### src/rtl/dac_stream_ctrl_pkg.sv
// Shared state encoding, midscale helper and no-overshoot ramp arithmetic
// for the DAC stream controller.
package dac_stream_ctrl_pkg;

  typedef enum logic [1:0] {
    IDLE      = 2'd0,
    RAMP_UP   = 2'd1,
    RUN       = 2'd2,
    RAMP_DOWN = 2'd3
  } state_t;

  function automatic logic [31:0] mid_code(input int width);
    return 32'd1 << (width - 1);
  endfunction

  // Moves cur toward tgt by at most step; the difference is taken before the
  // add/subtract, so the result never wraps past the target.
  function automatic logic [31:0] ramp_step(input logic [31:0] cur,
                                            input logic [31:0] tgt,
                                            input logic [31:0] step);
    if (cur < tgt) return ((tgt - cur) > step) ? (cur + step) : tgt;
    return ((cur - tgt) > step) ? (cur - step) : tgt;
  endfunction

endpackage

### src/rtl/dac_stream_ctrl_sync_fifo.sv
// Synchronous FIFO: push/pop/flush, read data valid combinationally in the pop cycle.
// Writes land one clk after push; a push while full or a pop while empty is ignored.
module dac_stream_ctrl_sync_fifo #(
  parameter int width      = 16,
  parameter int depth_log2 = 3
) (
  input  logic                  clk,
  input  logic                  reset_n,
  input  logic                  push,
  input  logic                  pop,
  input  logic                  flush,
  input  logic [width-1:0]      wr_dat,
  output logic [width-1:0]      rd_dat,
  output logic                  full,
  output logic                  empty,
  output logic [depth_log2:0]   level
);

  logic [width-1:0]      mem [2**depth_log2];
  logic [depth_log2-1:0] wr_ptr;
  logic [depth_log2-1:0] rd_ptr;
  logic                  do_push;
  logic                  do_pop;

  // Occupancy never exceeds 2**depth_log2, so the MSB alone marks full.
  assign full    = level[depth_log2];
  assign empty   = (level == '0);
  assign do_push = push && !full;
  assign do_pop  = pop && !empty;
  assign rd_dat  = mem[rd_ptr];

  always_ff @(posedge clk or negedge reset_n) begin
    if (!reset_n) begin
      wr_ptr <= '0;
      rd_ptr <= '0;
      level  <= '0;
    end else if (flush) begin
      wr_ptr <= '0;
      rd_ptr <= '0;
      level  <= '0;
    end else begin
      if (do_push) wr_ptr <= wr_ptr + depth_log2'(1);
      if (do_pop)  rd_ptr <= rd_ptr + depth_log2'(1);
      unique case ({do_push, do_pop})
        2'b10:   level <= level + (depth_log2 + 1)'(1);
        2'b01:   level <= level - (depth_log2 + 1)'(1);
        default: level <= level;
      endcase
    end
  end

  always_ff @(posedge clk) begin
    if (do_push && !flush) mem[wr_ptr] <= wr_dat;
  end

endmodule

### src/rtl/dac_stream_ctrl.sv
// Paces buffered audio samples into the DAC at divisor+1 clks per sample, ramping to/from midscale.
// dac_d updates the clk after a tick; s_ready drops when the FIFO is full or outside RAMP_UP/RUN.
module dac_stream_ctrl
  import dac_stream_ctrl_pkg::*;
#(
  parameter int signalwidth = 16,
  parameter int fifo_log2   = 3,
  parameter int divwidth    = 16,
  parameter int rampstep    = 64
) (
  input  logic                   clk,
  input  logic                   reset_n,
  input  logic                   enable,
  input  logic [divwidth-1:0]    divisor,
  input  logic [signalwidth-1:0] s_data,
  input  logic                   s_valid,
  output logic                   s_ready,
  output logic [signalwidth-1:0] dac_d,
  output logic                   running,
  output logic                   underrun,
  output logic [7:0]             underrun_cnt,
  output logic [fifo_log2:0]     fifo_level
);

  localparam logic [signalwidth-1:0] MID = signalwidth'(mid_code(signalwidth));

  state_t                 state;
  state_t                 state_nxt;
  logic [divwidth-1:0]    tick_cnt;
  logic                   tick;
  logic [signalwidth-1:0] dac_nxt;
  logic [signalwidth-1:0] step_up;
  logic [signalwidth-1:0] step_dn;
  logic [signalwidth-1:0] fifo_rd_dat;
  logic                   fifo_pop;
  logic                   fifo_flush;
  logic                   fifo_full;
  logic                   fifo_empty;
  logic                   underrun_nxt;
  logic                   cnt_clr;

  assign tick    = (tick_cnt == '0);
  assign step_up = signalwidth'(ramp_step(32'(dac_d), 32'(MID), 32'(rampstep)));
  assign step_dn = signalwidth'(ramp_step(32'(dac_d), 32'd0, 32'(rampstep)));
  assign s_ready = ((state == RAMP_UP) || (state == RUN)) && !fifo_full;

  dac_stream_ctrl_sync_fifo #(
    .width      (signalwidth),
    .depth_log2 (fifo_log2)
  ) u_fifo (
    .clk     (clk),
    .reset_n (reset_n),
    .push    (s_valid && s_ready),
    .pop     (fifo_pop),
    .flush   (fifo_flush),
    .wr_dat  (s_data),
    .rd_dat  (fifo_rd_dat),
    .full    (fifo_full),
    .empty   (fifo_empty),
    .level   (fifo_level)
  );

  always_comb begin
    state_nxt    = state;
    dac_nxt      = dac_d;
    fifo_pop     = 1'b0;
    underrun_nxt = 1'b0;
    cnt_clr      = 1'b0;
    unique case (state)
      IDLE: begin
        if (enable) begin
          state_nxt = RAMP_UP;
          cnt_clr   = 1'b1;
        end
      end
      RAMP_UP: begin
        if (!enable) begin
          state_nxt = RAMP_DOWN;
        end else begin
          if (tick) dac_nxt = step_up;
          if (dac_nxt == MID) state_nxt = RUN;
        end
      end
      RUN: begin
        if (!enable) begin
          state_nxt = RAMP_DOWN;
        end else if (tick) begin
          if (!fifo_empty) begin
            fifo_pop = 1'b1;
            dac_nxt  = fifo_rd_dat;
          end else begin
            underrun_nxt = 1'b1;
          end
        end
      end
      RAMP_DOWN: begin
        // Re-enabling resumes from the current dac_d, so there is no step discontinuity.
        if (enable) begin
          state_nxt = RAMP_UP;
        end else begin
          if (tick) dac_nxt = step_dn;
          if (dac_nxt == '0) state_nxt = IDLE;
        end
      end
      default: state_nxt = IDLE;
    endcase
    fifo_flush = (state_nxt == RAMP_DOWN);
  end

  always_ff @(posedge clk or negedge reset_n) begin
    if (!reset_n) begin
      state        <= IDLE;
      dac_d        <= '0;
      tick_cnt     <= '0;
      running      <= 1'b0;
      underrun     <= 1'b0;
      underrun_cnt <= '0;
    end else begin
      state    <= state_nxt;
      dac_d    <= dac_nxt;
      tick_cnt <= tick ? divisor : (tick_cnt - divwidth'(1));
      running  <= (state_nxt == RUN);
      underrun <= underrun_nxt;
      if (cnt_clr)
        underrun_cnt <= '0;
      else if (underrun_nxt && (underrun_cnt != 8'hFF))
        underrun_cnt <= underrun_cnt + 8'd1;
    end
  end

endmodule
### config.mk
export PLATFORM = ihp-sg13g2
export DESIGN_NAME = dac_stream_ctrl
export DESIGN_NICKNAME = d
export VERILOG_FILES = /design/src/rtl/dac_stream_ctrl_pkg.sv /design/src/rtl/dac_stream_ctrl_sync_fifo.sv /design/src/rtl/dac_stream_ctrl.sv
export SDC_FILE = /design/constraint.sdc
export NUM_CORES = 1
export LEC_CHECK = 0
export BUFFER_PORTS_ARGS = -buffer_cell sg13g2_buf_1
export CAP_MARGIN = 40
export CORE_UTILIZATION = 65
export CTS_CLUSTER_DIAMETER = 50
export CTS_CLUSTER_SIZE = 7
export DETAILED_ROUTE_END_ITERATION = 10
export GPL_TIMING_DRIVEN = 0
export HOLD_SLACK_MARGIN = 0.02
export PLACE_DENSITY_LB_ADDON = 0.3
export SLEW_MARGIN = 20
export SYNTH_ARGS = -nofsm -noshare
export SYNTH_HDL_FRONTEND = slang
export SYNTH_SLANG_ARGS = --single-unit
### constraint.sdc
create_clock -name clk -period 3.7 [get_ports clk]
set_clock_uncertainty 0.05 [all_clocks]
set_input_delay 0.37 -clock clk [delete_from_list [all_inputs] [get_ports clk]]
set_output_delay 0.37 -clock clk [all_outputs]
set_load 0.02 [all_outputs]
# Word level (Yosys, flattened, before mapping)
# Memory sizes are Yosys's and may differ from the RTL's.
# Index checks and enable logic that the tools add are counted.
[totals]
n_memories = 1
output_inout_bits = 31
ramBits = 128
elab_cells = 104
inputBits = 36
regBits = 54
[classes]
addsub = 10
n_mux = 46
n_reduce_logical = 20
magnitude_cmp = 4
eq_ne = 14
[memory_table]
columns = ["name", "words", "width", "read_ports", "rd_clocked_by_memory_dff", "write_ports", "line_no", "rtl"]
rows = [
  ["u_fifo.mem", 8, 16, 1, 0, 1, "dac_stream_ctrl_sync_fifo.sv:19", "logic [width-1:0] mem [2**depth_log2];"],
]
[ops]
columns = ["operator", "n"]
rows = [
  ["two-way mux 16 bit", 17],
  ["> comparator 32 x 7 -> 1 bit, second input constant", 2],
  ["one-hot mux 16 bit (3 select lines)", 1],
  ["logical NOT 16 bit", 2],
  ["subtractor 16 x 16 -> 17 bit, first input constant", 1],
  ["subtractor 16 x 16 -> 17 bit, second input constant", 1],
  ["adder 16 x 7 -> 16 bit, second input constant", 1],
  ["== test 16 bit, second input constant", 1],
  ["> comparator 16 x 7 -> 1 bit, second input constant", 1],
  ["< comparator 16 bit, second input constant", 1],
  ["two-way mux 8 bit", 2],
  ["subtractor 16 x 1 -> 16 bit, second input constant", 1],
  ["subtractor 16 x 7 -> 16 bit, second input constant", 1],
  ["two-way mux 1 bit", 13],
  ["two-way mux 2 bit", 6],
  ["two-way mux 3 bit", 4],
  ["== test 2 bit, second input constant", 5],
  ["!= test 2 bit, second input constant", 5],
  ["adder 8 x 1 -> 8 bit, second input constant", 1],
  ["!= test 8 bit, second input constant", 1],
  ["one-hot mux 2 bit (4 select lines)", 1],
  ["one-hot mux 4 bit (2 select lines)", 1],
  ["adder 3 x 1 -> 3 bit, second input constant", 2],
  ["logical AND 1 bit", 6],
  ["other kinds (11)", 17],
]

# Longest topological paths before layout
# Gate-level depths: netlist (run 1).
[logic_depth]
ltp_word = 17
ltp_mapped = 12

# By module
# Synthesis (run 1) repeated with hierarchy kept, for this count alone.
[unflattened]
hier_cells = 839
hier_area_um2 = 17720.5
[by_module_without_submodules]
columns = ["module", "instances", "area_each_um2", "cells_each"]
rows = [
  ["dac_stream_ctrl_sync_fifo", 1, 12096.6, 442],
  ["dac_stream_ctrl", 1, 5623.9, 397],
]

# Worst setup path before layout (run 1)
# Ideal clock, no wire load.
[synth_path]
path_type = "flip-flop to flip-flop"
start = "reg dac_d[12]"
end = "reg running"
arrival_time_ns = 1.520
n_path_buf = 3
setup_ns = 0.117
setup_slack_ns = 2.012
stages_incl_launch_ff = 11
required_ns = 3.533
synth_period_minus_slack_ns = 1.688
cell_sequence = "dfrbpq_1 > buf_8 > or3_1 > buf_4 > or3_1 > buf_4 > a221oi_1 > nor2b_1 > nand4_1 > a221oi_1 > a21o_1"
[synth_via]
elab_chain_cells = 13
word_cells_on_any_way = 28
[synth_rtl]
columns = ["element", "line_no", "rtl"]
rows = [
  ["from (decl)", "dac_stream_ctrl.sv:18", "output logic [signalwidth-1:0] dac_d,"],
  ["from (signal assigned)", "dac_stream_ctrl.sv:120", "dac_d <= dac_nxt;"],
  ["subtractor 16 x 16 -> 17 bit", "dac_stream_ctrl_pkg.sv:21", "if (cur < tgt) return ((tgt - cur) > step) ? (cur + step) : tgt;"],
  ["> comparator 32 x 7 -> 1 bit", "dac_stream_ctrl_pkg.sv:21", ""],
  ["two-way mux 16 bit (2 in a row)", "dac_stream_ctrl_pkg.sv:21", ""],
  ["two-way mux 16 bit", "dac_stream_ctrl_pkg.sv:22", "return ((cur - tgt) > step) ? (cur - step) : tgt;"],
  ["two-way mux 16 bit", "dac_stream_ctrl.sv:80", "if (tick) dac_nxt = step_up;"],
  ["two-way mux 16 bit", "dac_stream_ctrl.sv:77", "if (!enable) begin"],
  ["two-way mux 16 bit", "dac_stream_ctrl.sv:69", "unique case (state)"],
  ["== test 16 bit", "dac_stream_ctrl.sv:81", "if (dac_nxt == MID) state_nxt = RUN;"],
  ["two-way mux 2 bit", "dac_stream_ctrl.sv:81", ""],
  ["two-way mux 2 bit", "dac_stream_ctrl.sv:77", ""],
  ["one-hot mux 2 bit (4 select lines) (*)", "dac_stream_ctrl.sv:69", ""],
  ["== test 2 bit (*)", "dac_stream_ctrl.sv:122", "running <= (state_nxt == RUN);"],
  ["to (signal assigned)", "dac_stream_ctrl.sv:122", ""],
  ["to (decl)", "dac_stream_ctrl.sv:19", "output logic running,"],
]
# Mark *: on every way between the ends. The rest lies on a longest branch, timed or not. The select of a mux whose other input is x is not followed.
# A chain may end at the register's enable or synchronous reset.

# Final worst setup path (run 1)
[layout_path]
start = "reg tick_cnt[0]"
end = "reg dac_d[9]"
[layout_via]
elab_chain_cells = 6
word_cells_on_any_way = 12
[layout_rtl]
columns = ["element", "line_no", "rtl"]
rows = [
  ["from (decl)", "dac_stream_ctrl.sv:29", "logic [divwidth-1:0] tick_cnt;"],
  ["from (signal assigned)", "dac_stream_ctrl.sv:121", "tick_cnt <= tick ? divisor : (tick_cnt - divwidth'(1));"],
  ["logical NOT 16 bit (*)", "dac_stream_ctrl.sv:42", "assign tick = (tick_cnt == '0);"],
  ["two-way mux 16 bit, on equally long branches", "dac_stream_ctrl.sv:101, dac_stream_ctrl.sv:80", ""],
  ["two-way mux 16 bit, on equally long branches", "dac_stream_ctrl.sv:98, dac_stream_ctrl.sv:77", ""],
  ["two-way mux 16 bit", "dac_stream_ctrl.sv:69", ""],
  ["two-way mux 16 bit, on equally long branches", "dac_stream_ctrl.sv:98, dac_stream_ctrl.sv:77", ""],
  ["one-hot mux 16 bit (3 select lines)", "dac_stream_ctrl.sv:69", ""],
]
# Marks and branches as above.

==> results of run 1 <==
kinds of logic after synthesis:
logic type      share of synthesized area (%)
simple gates                             12.5
xor+xnor                                 1.82
mux                                      22.2
flops                                    50.9
compound gates                           6.85
other cells                            0.0414
buf+inv                                  5.71
placed cells by master, fill, tap and decap left out, types with 13 or more instances in the layout:
cell	instances
tiehi	128
nor2_1	62
xor2_1	16
buf_1	143
dfrbpq_1	182
o21ai_1	42
a21o_1	13
nor3_1	20
buf_2	30
nor2b_1	13
inv_1	39
nand4_1	18
mux4_1	32
a21oi_1	41
buf_8	36
nand2_1	39
nand3_1	21
buf_16	16
buf_4	13
mux2_1	147
state kept, by name (all words and copies together), names as in the netlist:
signal         flops
dac_d             16
running            1
state              2
tick_cnt          16
u_fifo.level       4
u_fifo.mem       128
u_fifo.rd_ptr      3
u_fifo.wr_ptr      3
underrun           1
underrun_cnt       8
how the worst max path moves through the flow:
stage	slack, ns	endpoint	from
floorplan	2.01	running	dac_d[12]
global placement	1.73	dac_d[15]	reset_n
detailed placement	1.39	dac_d[11]	u_fifo.rd_ptr[2]
CTS	1.38	dac_d[11]	u_fifo.rd_ptr[2]
global route	1.22	dac_d[9]	tick_cnt[0]
finish	1.32	dac_d[9]	tick_cnt[0]
layer usage:
layer | up-vias | global-route usage [%] | routed length [µm]
Metal1 | 3678 | - | -
Metal3 | 288 | 17.7 | 14700
Metal4 | 10 | 0.392 | 1860
Metal2 | 3548 | 30.5 | 18100
Metal5 | - | 0 | 42
tightest hold or removal path, cell delays in order:
cell     delay (ns)
buf_1          0.05
inv_1          0.03
a21oi_1        0.05
report_power, final:
part | total (mW) | internal [mW] | switching (mW)
Combinational | 0.484 | 0.231 | 0.252
Clock | 1.93 | 1.29 | 0.637
Sequential | 2.88 | 2.82 | 0.0528
Total | 5.29 | 4.35 | 0.942
final cells by class:
class	count	area [µm²]
Clock inverter	10	54.4
Clock buffer	49	1500
Tie cell	128	929
Buffer	89	844
Sequential cell	182	8920
Inverter	29	158
Timing Repair Buffer	100	726
Fill cell	980	5870
Multi-Input combinational cell	556	7600
metrics by stage:
stage	hold slack, ns	utilization, %	instances	power, mW
final	0.118	77.9	1143	5.29
after global routing	0.0984	77.9	1143	5.43
after CTS	0.0997	77.9	1143	5.28
after detailed placement	0.229	72.1	1084	3.37
after global placement	0.225	70.7	1033	3.34
after floorplan	0.210	-	984	3.23
==> metrics.md, run 1 <==
| Metric | Value |
|---|---|
| Synth warn | 1 |
| Worst Setup End Kind | flip-flop |
| Hold Violations, Final | 0 |
| Final HPWL DP | 24,800 µm |
| Worst Path Max Fanout | 8 |
| Worst Path Required | 3.90 ns |
| Via count | 7,524 |
| First-pass iteration count of the detailed router | 5 |
| Largest net degree at the start of global routing | 17 |
| Status | finished, violations left |
| CTS tree | built |
| Min-delay src | divisor[9] |
| Routed Antenna Nets | 0 |
| Design area | 0.0207 mm² |
| Skew-Pair Late Insertion Delay | 0.37 ns |
| WP data arrival | 2.58 ns |
| TritonCTS Sinks | 182 |
| Top post-synthesis cells by area | dfrbpq_1, mux2_1, mux4_1 |
| I/O Buffers | 49 |
| Number of global-route vias before repair | 7,574 |
| Top delay family on crit path | buffers and inverters |
| Share of cells above drive strength 1 | 9.10% |
| Reg2reg path depth | 13 |
| Startpoint types | flip-flop |
| Ant diodes | 0 |
| Max Slew Vio Count | 0 |
| Post-synth top cells | dfrbpq_1, mux2_1, nor2_1 |
| Clock slew at reported path FFs | 0.03 ns |
| Static Leak | 520 nW |
| Final Worst Setup Slack | 1.32 ns |
| Post-synthesis cell count | 857 |
| Cell Area, Synth | 0.0175 mm² |
| Tmin final | 2.38 ns |
| Number of DRC markers in iteration 0 | 549 |
| Mean Syn Cell Area | 20.5 µm² |
| Congestion Overflow GR | 0 |
| Primary FF master, synth | dfrbpq_1 |
| RSZ-0062 raised after global routing | false |
| Total GRT Usage | 11.8% |
| DR WL/cell | 30.4 µm |
| FF-to-FF End | dac_d[9] |
| Pwr dens | 255 mW/mm² |
| Crit share post-route | 64.4% |
| Die height | 199 µm |
| CP cell instances | nor4_2, and3_1, buf_4, buf_1, nand2_1, buf_4, buf_1, buf_2, buf_1, a21oi_1, o21ai_1, a221oi_1, a21oi_1 |
| H-tree levels | 5 |
| Max Cap Viol | 0 |
| Reg-to-reg slack, setup | 1.32 ns |
| Core box area | 0.0266 mm² |
| Worst-Margin Slew | 0.438 ns |
| Max Root-Sink Buffers | 3 |
| Tap cells | 0 |
| R2r startpoint | tick_cnt[0] |
| Pre-CTS WS | 1.39 ns |
| Seq/Total Area, Yosys | 50.9% |
| Die Wd | 199 µm |
| Critical-path top delay cell | nor4_2 |
| Crit path buffers/inverters | 6 |
| Fmax | 0.420 GHz |
| Post-synth top area cell | dfrbpq_1 |
| Max VDD drop | 4.82 mV |
| Post-cts sizing count | 0 |
| Pins over their fanout limit | 1 |
| Post-CTS Setup Inserts | 0 |
| I/O Pins | 67 |
| Antenna violations before repair | 0 |
| Final setup viols | 0 |
| WHS Endpoint | tick_cnt[9] |
| Vias/cell | 6.58 |
| Yosys cell types | 36 |
| Relative slew slack | 82.5% |
| Die area | 0.0397 mm² |
| Most numerous cell in the Yosys netlist | dfrbpq_1 |
| Failing checks | fanout limit |
| Hold crit path type | in -> reg |
| Yosys top cell area share | 50.9% |
| WS Path Type | reg -> reg |
| Layout area overhead | 18.3% |
| Crit-path max cell delay | 0.27 ns |
| Placed standard-cell area | 0.0192 mm² |
| Total CTS buffers | 49 |
| Synth Register Bits | 182 |
| Detailed-route DRC error count | 0 |
| Root Buffer | buf_8 |
| First-pass GRT wire length | 53,900 µm |
| Final GP Congestion | 0.520 |
| Crit path top cell by count | buf_1 |
| # hold bufs at CTS | 0 |
| WL final | 34,800 µm |
| Starting Density | 65.9% |
| Hold depth | 3 |
| Worst path depth | 13 |
| Setup TNS | 0 ns |
| Row count | 43 |
| Fin nets | 1,171 |
(Power assumes the default switching activity.)
==> run 2: changes to the inputs <==
- CORE_UTILIZATION: 65 -> 60
- clock period: 3.7 -> 2.35 ns (I/O delays scaled with it)
==> run 2 against run 1 <==
The run still ends with fanout limit unresolved; register-to-register slack worse by 1.2 ns; critical path depth shrank 3; flip-flop and latch count did not move.
==> metrics.md, run 2 (synthesis gave the netlist of run 1 again) <==
| Metric | Value |
|---|---|
| Pins over their fanout limit | 1 (unchanged) |
| First-pass iteration count of the detailed router | 5 (unchanged) |
| H-tree levels | 5 (unchanged) |
| Die Wd | 206 µm (was 199 µm) |
| Final setup viols | 0 (unchanged) |
| TritonCTS Sinks | 182 (unchanged) |
| DR WL/cell | 30.2 µm (was 30.4 µm) |
| Crit share post-route | 93.5% (was 64.4%) |
| Setup TNS | 0 ns (unchanged) |
| Vias/cell | 6.44 (was 6.58) |
| Max Root-Sink Buffers | 3 (unchanged) |
| Largest net degree at the start of global routing | 17 (unchanged) |
| Most frequent cells in the layout | dfrbpq_1, mux2_1, buf_1 (unchanged) |
| Tmin final | 2.20 ns (was 2.38 ns) |
| Total GRT Usage | 11.1% (was 11.8%) |
| Final Non-Filler Cells | 1,156 (was 1,143) |
| Routed Antenna Nets | 0 (unchanged) |
| Antenna violations before repair | 0 (unchanged) |
| Number of DRC markers in iteration 0 | 559 (was 549) |
| Top delay family on crit path | buffers and inverters (unchanged) |
| Number of global-route vias before repair | 7,621 (was 7,574) |
| Max Cap Viol | 0 (unchanged) |
| Failing checks | fanout limit (unchanged) |
| Congestion Overflow GR | 0 (unchanged) |
| Core box area | 0.0283 mm² (was 0.0266 mm²) |
| Worst Setup End Kind | flip-flop (unchanged) |
| Final Worst Setup Slack | 0.153 ns (was 1.32 ns) |
| Max Slew Vio Count | 0 (unchanged) |
| Layout area overhead | 19.5% (was 18.3%) |
| Fmax | 0.455 GHz (was 0.420 GHz) |
| Ant diodes | 0 (unchanged) |
| Static Leak | 611 nW (was 520 nW) |
| Largest regs | u_fifo.mem (128), dac_d (16), tick_cnt (16) (unchanged) |
| Relative slew slack | 84.2% (was 82.5%) |
| Max VDD drop | 7.94 mV (was 4.82 mV) |
| Total CTS buffers | 49 (unchanged) |
| I/O Buffers | 49 (unchanged) |
| Skew-Pair Late Insertion Delay | 0.38 ns (was 0.37 ns) |
| Startpoint types | flip-flop (unchanged) |
| Post-Place Cells | 1,085 (was 1,084) |
| WP data arrival | 2.40 ns (was 2.58 ns) |
| Status | finished, violations left (unchanged) |
| Most common cell after layout, fill and taps aside | dfrbpq_1 (unchanged) |
| WS Path Type | reg -> reg (unchanged) |
| Largest register FFs | 128 (unchanged) |
| RSZ-0062 raised after global routing | false (unchanged) |
| Die area | 0.0424 mm² (was 0.0397 mm²) |
| Share of cells above drive strength 1 | 9.69% (was 9.10%) |
| Routed length on Metal3 | 14,500 µm (was 14,700 µm) |
| Hold Violations, Final | 0 (unchanged) |
| Final HPWL DP | 25,400 µm (was 24,800 µm) |
| Reg-to-reg slack, setup | 0.15 ns (was 1.32 ns) |
| Biggest register | u_fifo.mem (unchanged) |
| Worst-Margin Slew | 0.396 ns (was 0.438 ns) |
| Crit path buffers/inverters | 5 (was 6) |
| Worst Path Required | 2.56 ns (was 3.90 ns) |
| CP cell instances | buf_1, buf_2, buf_2, buf_2, buf_1, mux4_1, nand2_1, a21oi_1, a221oi_1, a21oi_1 (was nor4_2, and3_1, buf_4, buf_1, nand2_1, buf_4, buf_1, buf_2, buf_1, a21oi_1, o21ai_1, a221oi_1, a21oi_1) |
| Fin nets | 1,184 (was 1,171) |
| Worst Path Max Fanout | 8 (unchanged) |
| WL final | 34,900 µm (was 34,800 µm) |
| Crit path top cell by count | buf_2 (was buf_1) |
| Hold crit path type | in -> reg (unchanged) |
| Pre-CTS WS | -0.0257 ns (was 1.39 ns) |
| Root Buffer | buf_8 (unchanged) |
| WL Metal4 | 1930 µm (was 1860 µm) |
| Final Total Pwr | 8.33 mW (was 5.29 mW) |
| Clock slew at reported path FFs | 0.03 ns (about the same) |
| Pwr dens | 398 mW/mm² (was 255 mW/mm²) |
| Tap cells | 0 (unchanged) |
| Starting Density | 61.8% (was 65.9%) |
| Die height | 206 µm (was 199 µm) |
| Row count | 44 (was 43) |
| I/O Pins | 67 (unchanged) |
| CTS tree | built (unchanged) |
| Crit-path max cell delay | 0.33 ns (was 0.27 ns) |
| Detailed-route DRC error count | 0 (unchanged) |
| Metal2 Wirelength | 18,400 µm (was 18,100 µm) |
| Critical-path top delay cell | buf_1 (was nor4_2) |
| First-pass GRT wire length | 53,700 µm (was 53,900 µm) |
| Via count | 7,443 (was 7,524) |
| Final GP Congestion | 0.502 (was 0.520) |
## run 2: area by class of cell
| type | instances | area, µm² |
|---|---|---|
| buffer | 89 | 844 |
| clock buffer | 49 | 1500 |
| clock inverter | 10 | 54.4 |
| fill | 1148 | 7390 |
| inverter | 29 | 158 |
| multi-input combinational | 556 | 7600 |
| sequential | 182 | 8920 |
| tie | 128 | 929 |
| timing repair buffer | 113 | 943 |
## run 2: final timing paths
kind                                       start            to  depth (start not counted)
min in group asynchronous                reset_n   tick_cnt[6]                          3
max in group asynchronous                reset_n      dac_d[6]                          4
worst min-delay path                 divisor[15]  tick_cnt[15]                          3
worst max-delay path            u_fifo.rd_ptr[2]     dac_d[11]                         10
worst max register to register  u_fifo.rd_ptr[2]     dac_d[11]                         10
worst min register to register       tick_cnt[8]   tick_cnt[8]                          2
## run 2: what timing repair did
action,CTS,global route
gates resized for setup,1,7
endpoints found under the hold margin,10,2
hold buffers,10,2
pin swaps,0,1
setup endpoints to repair,1,29
setup buffers,0,0
## run 2: power by group
part / switching (mW) / internal, mW / total (mW)
Clock: 0.993 / 2.03 / 3.03
Sequential: 0.0834 / 4.45 / 4.53
Combinational: 0.399 / 0.375 / 0.774
## run 2: worst register-to-register path, stage delays in order (launching register included)
cell and delay (ns):
dfrbpq_1 0.17, buf_1 0.26, buf_2 0.21, buf_2 0.25, buf_2 0.19, buf_1 0.33
mux4_1 0.22, nand2_1 0.05, a21oi_1 0.11, a221oi_1 0.15, a21oi_1 0.10
## run 2: layer usage
metal | vias up | track usage [%] | part of all wire (%)
Metal4 | 7 | 0.199 | 5.5
Metal2 | 3424 | 29.1 | 53
Metal3 | 317 | 16.4 | 42
Metal1 | 3695 | - | -
Metal5 | - | 0 | 0.21
## run 2: stage by stage
step           instance area, µm²  utilization (%)  hold slack (ns)
4_1_cts                     20900             73.8           0.0301
6_report                    21000             73.9           0.0671
5_1_grt                     21000             73.9           0.0330
2_1_floorplan               18400                -            0.210
3_5_place_dp                19200             67.7            0.229
3_3_place_gp                18800             66.4            0.225
==> run 3: changes to the inputs <==
- CORE_UTILIZATION: 60 -> 62
- CTS_BUF_LIST: not set -> sg13g2_buf_4 sg13g2_buf_8
- REMOVE_ABC_BUFFERS: not set -> 1
==> run 3 against run 2 <==
The run still ends with fanout limit unresolved; global-route usage down 0.27 points; power down 7.7%; combinational power fell by 7.4%; utilization down 2.2 points; worst setup slack worse by 0.018 ns; hold slack got worse by 0.018 ns; clock power is 19% lower; highest routed layer unchanged.
==> metrics.md, run 3 (synthesis gave the netlist of run 1 again) <==
| Metric | Value |
|---|---|
| Pwr dens | 384 mW/mm² (was 398 mW/mm²) |
| Pins over their fanout limit | 1 (unchanged) |
| WL final | 33,300 µm (was 34,900 µm) |
| RSZ-0062 raised after global routing | false (unchanged) |
| Largest regs | u_fifo.mem (128), dac_d (16), tick_cnt (16) (unchanged) |
| Sequential Power Share | 59.0% (was 54.4%) |
| First-pass iteration count of the detailed router | 4 (was 5) |
| Routed length on Metal3 | 14,500 µm (about the same) |
| Worst Path Max Fanout | 8 (unchanged) |
| H-tree levels | 5 (unchanged) |
| Max Slew Vio Count | 0 (unchanged) |
| Static Leak | 619 nW (was 611 nW) |
| Antenna violations before repair | 0 (unchanged) |
| Congestion Overflow GR | 0 (unchanged) |
| Worst Setup End Kind | flip-flop (unchanged) |
| Fin Hold WS | 0.0490 ns (was 0.0671 ns) |
| Final Worst Setup Slack | 0.135 ns (was 0.153 ns) |
| Share of cells above drive strength 1 | 6.68% (was 9.69%) |
| Status | finished, violations left (unchanged) |
| Total GRT Usage | 10.8% (was 11.1%) |
| Final HPWL DP | 24,400 µm (was 25,400 µm) |
| Total CTS buffers | 49 (unchanged) |
| Relative slew slack | 83.5% (was 84.2%) |
| Starting Density | 62.9% (was 61.8%) |
| Tmin final | 2.22 ns (was 2.20 ns) |
| CTS tree | built (unchanged) |
| DR WL/cell | 30.0 µm (was 30.2 µm) |
| Most frequent cells in the layout | dfrbpq_1, mux2_1, buf_1 (unchanged) |
| Max VDD drop | 3.32 mV (was 7.94 mV) |
| Internal power | 6.31 mW (was 6.85 mW) |
| Die height | 203 µm (was 206 µm) |
| Root Buffer | buf_8 (unchanged) |
| Worst-Margin Slew | 0.413 ns (was 0.396 ns) |
| WS Path Type | reg -> reg (unchanged) |
| Max Cap Viol | 0 (unchanged) |
| Fmax | 0.451 GHz (was 0.455 GHz) |
| Clock power frac | 31.7% (was 36.3%) |
| Largest register FFs | 128 (unchanged) |
| Tap cells | 0 (unchanged) |
| Number of DRC markers in iteration 0 | 469 (was 559) |
| Final setup viols | 0 (unchanged) |
| Skew-Pair Late Insertion Delay | 0.31 ns (was 0.38 ns) |
| Crit share post-route | 94.3% (was 93.5%) |
| Final GP Congestion | 0.523 (was 0.502) |
| TritonCTS Sinks | 182 (unchanged) |
| Biggest register | u_fifo.mem (unchanged) |
| Die Wd | 203 µm (was 206 µm) |
| Core box area | 0.0279 mm² (was 0.0283 mm²) |
| I/O Buffers | 66 (was 49) |
| Hold Violations, Final | 0 (unchanged) |
| First-pass GRT wire length | 51,500 µm (was 53,700 µm) |
| Row count | 44 (unchanged) |
| Routed Antenna Nets | 0 (unchanged) |
| Placed standard-cell area | 0.0187 mm² (was 0.0192 mm²) |
| Number of global-route vias before repair | 7,241 (was 7,621) |
| Detailed-route DRC error count | 0 (unchanged) |
| Max Root-Sink Buffers | 3 (unchanged) |
| Pre-CTS WS | -0.390 ns (was -0.0257 ns) |
| Worst Path Required | 2.48 ns (was 2.56 ns) |
| Hold crit path type | in -> reg (unchanged) |
| Switching share of power | 17.9% (was 17.7%) |
| Ant diodes | 0 (unchanged) |
| Design area | 0.0200 mm² (was 0.0210 mm²) |
| Net load switching power | 1.37 mW (was 1.48 mW) |
| Largest net degree at the start of global routing | 17 (unchanged) |
| Metal2 Wirelength | 16,700 µm (was 18,400 µm) |
| Most common cell after layout, fill and taps aside | dfrbpq_1 (unchanged) |
| Clock slew at reported path FFs | 0.03 ns (about the same) |
| WP data arrival | 2.35 ns (was 2.40 ns) |
| I/O Pins | 67 (unchanged) |
| Die area | 0.0413 mm² (was 0.0424 mm²) |
| WL Metal4 | 2040 µm (was 1930 µm) |
| Via count | 7,234 (was 7,443) |
| Vias/cell | 6.53 (was 6.44) |
| Startpoint types | flip-flop (unchanged) |
| Layout area overhead | 14.1% (was 19.5%) |
| Logic pwr share | 9.3% (about the same) |
| Fin nets | 1,136 (was 1,184) |
| Failing checks | fanout limit (unchanged) |
run 3: layer usage:
layer / global-route usage, % / vias to the layer above / part of all wire (%)
Metal5: 0 / - / 0.0060
Metal4: 0.682 / 4 / 6.1
Metal3: 16.3 / 316 / 44
Metal2: 27.6 / 3316 / 50
Metal1: - / 3598 / -
run 3: cell type report:
class	count	area, µm²
fill	1179	7870
sequential	182	8920
inverter	29	158
tie	128	929
clock buffer	49	1160
multi-input combinational	556	7610
timing repair buffer	154	1170
clock inverter	10	54.4
run 3: path summary, 6_finish.rpt:
path	from	endpoint	slack, ns	cells after the start
worst max-delay path	state[1]	u_fifo.mem[2][6]	0.13	12
worst min-delay path	divisor[10]	tick_cnt[10]	0.05	3
worst min register to register	tick_cnt[8]	tick_cnt[8]	0.23	2
worst max register to register	state[1]	u_fifo.mem[2][6]	0.13	12
min in group asynchronous	reset_n	dac_d[7]	0.27	2
max in group asynchronous	reset_n	tick_cnt[1]	1.31	5
run 3: timing repair:
action	CTS	global route
hold buffers	0	0
endpoints found under the setup margin	100	86
gates resized for setup	9	8
pin swaps	2	1
setup buffers	3	4
run 3: worst max-delay path: stages (launching register included):
cell and delay [ns]:
dfrbpq_1 0.17, buf_1 0.17, buf_2 0.17, nand2b_1 0.10, a21oi_1 0.12, and2_1 0.17, buf_2 0.15, nand2_1 0.07
nor2_1 0.15, and2_1 0.17, buf_2 0.21, buf_4 0.20, mux2_1 0.18
run 3: per-stage QoR:
| step | TNS, ns | power (mW) | instances | util, % |
|---|---|---|---|---|
| after global placement | -23.74 | 5.20 | 961 | 64.9 |
| after global routing | 0 | 7.91 | 1108 | 71.8 |
| after detailed placement | -12.07 | 5.26 | 1042 | 67.0 |
| after floorplan | 0 | 5.02 | 895 | - |
| final | 0 | 7.69 | 1108 | 71.8 |
| after CTS | 0 | 7.68 | 1104 | 71.5 |
run 3: power groups by stage:
| stage | clock [mW] | combinational, mW | sequential [mW] |
|---|---|---|---|
| floorplan | 0 | 0.423 | 4.60 |
| global placement | 0 | 0.577 | 4.62 |
| detailed placement | 0 | 0.693 | 4.56 |
| CTS | 2.45 | 0.701 | 4.53 |
| global route | 2.59 | 0.780 | 4.55 |
| finish | 2.44 | 0.717 | 4.53 |
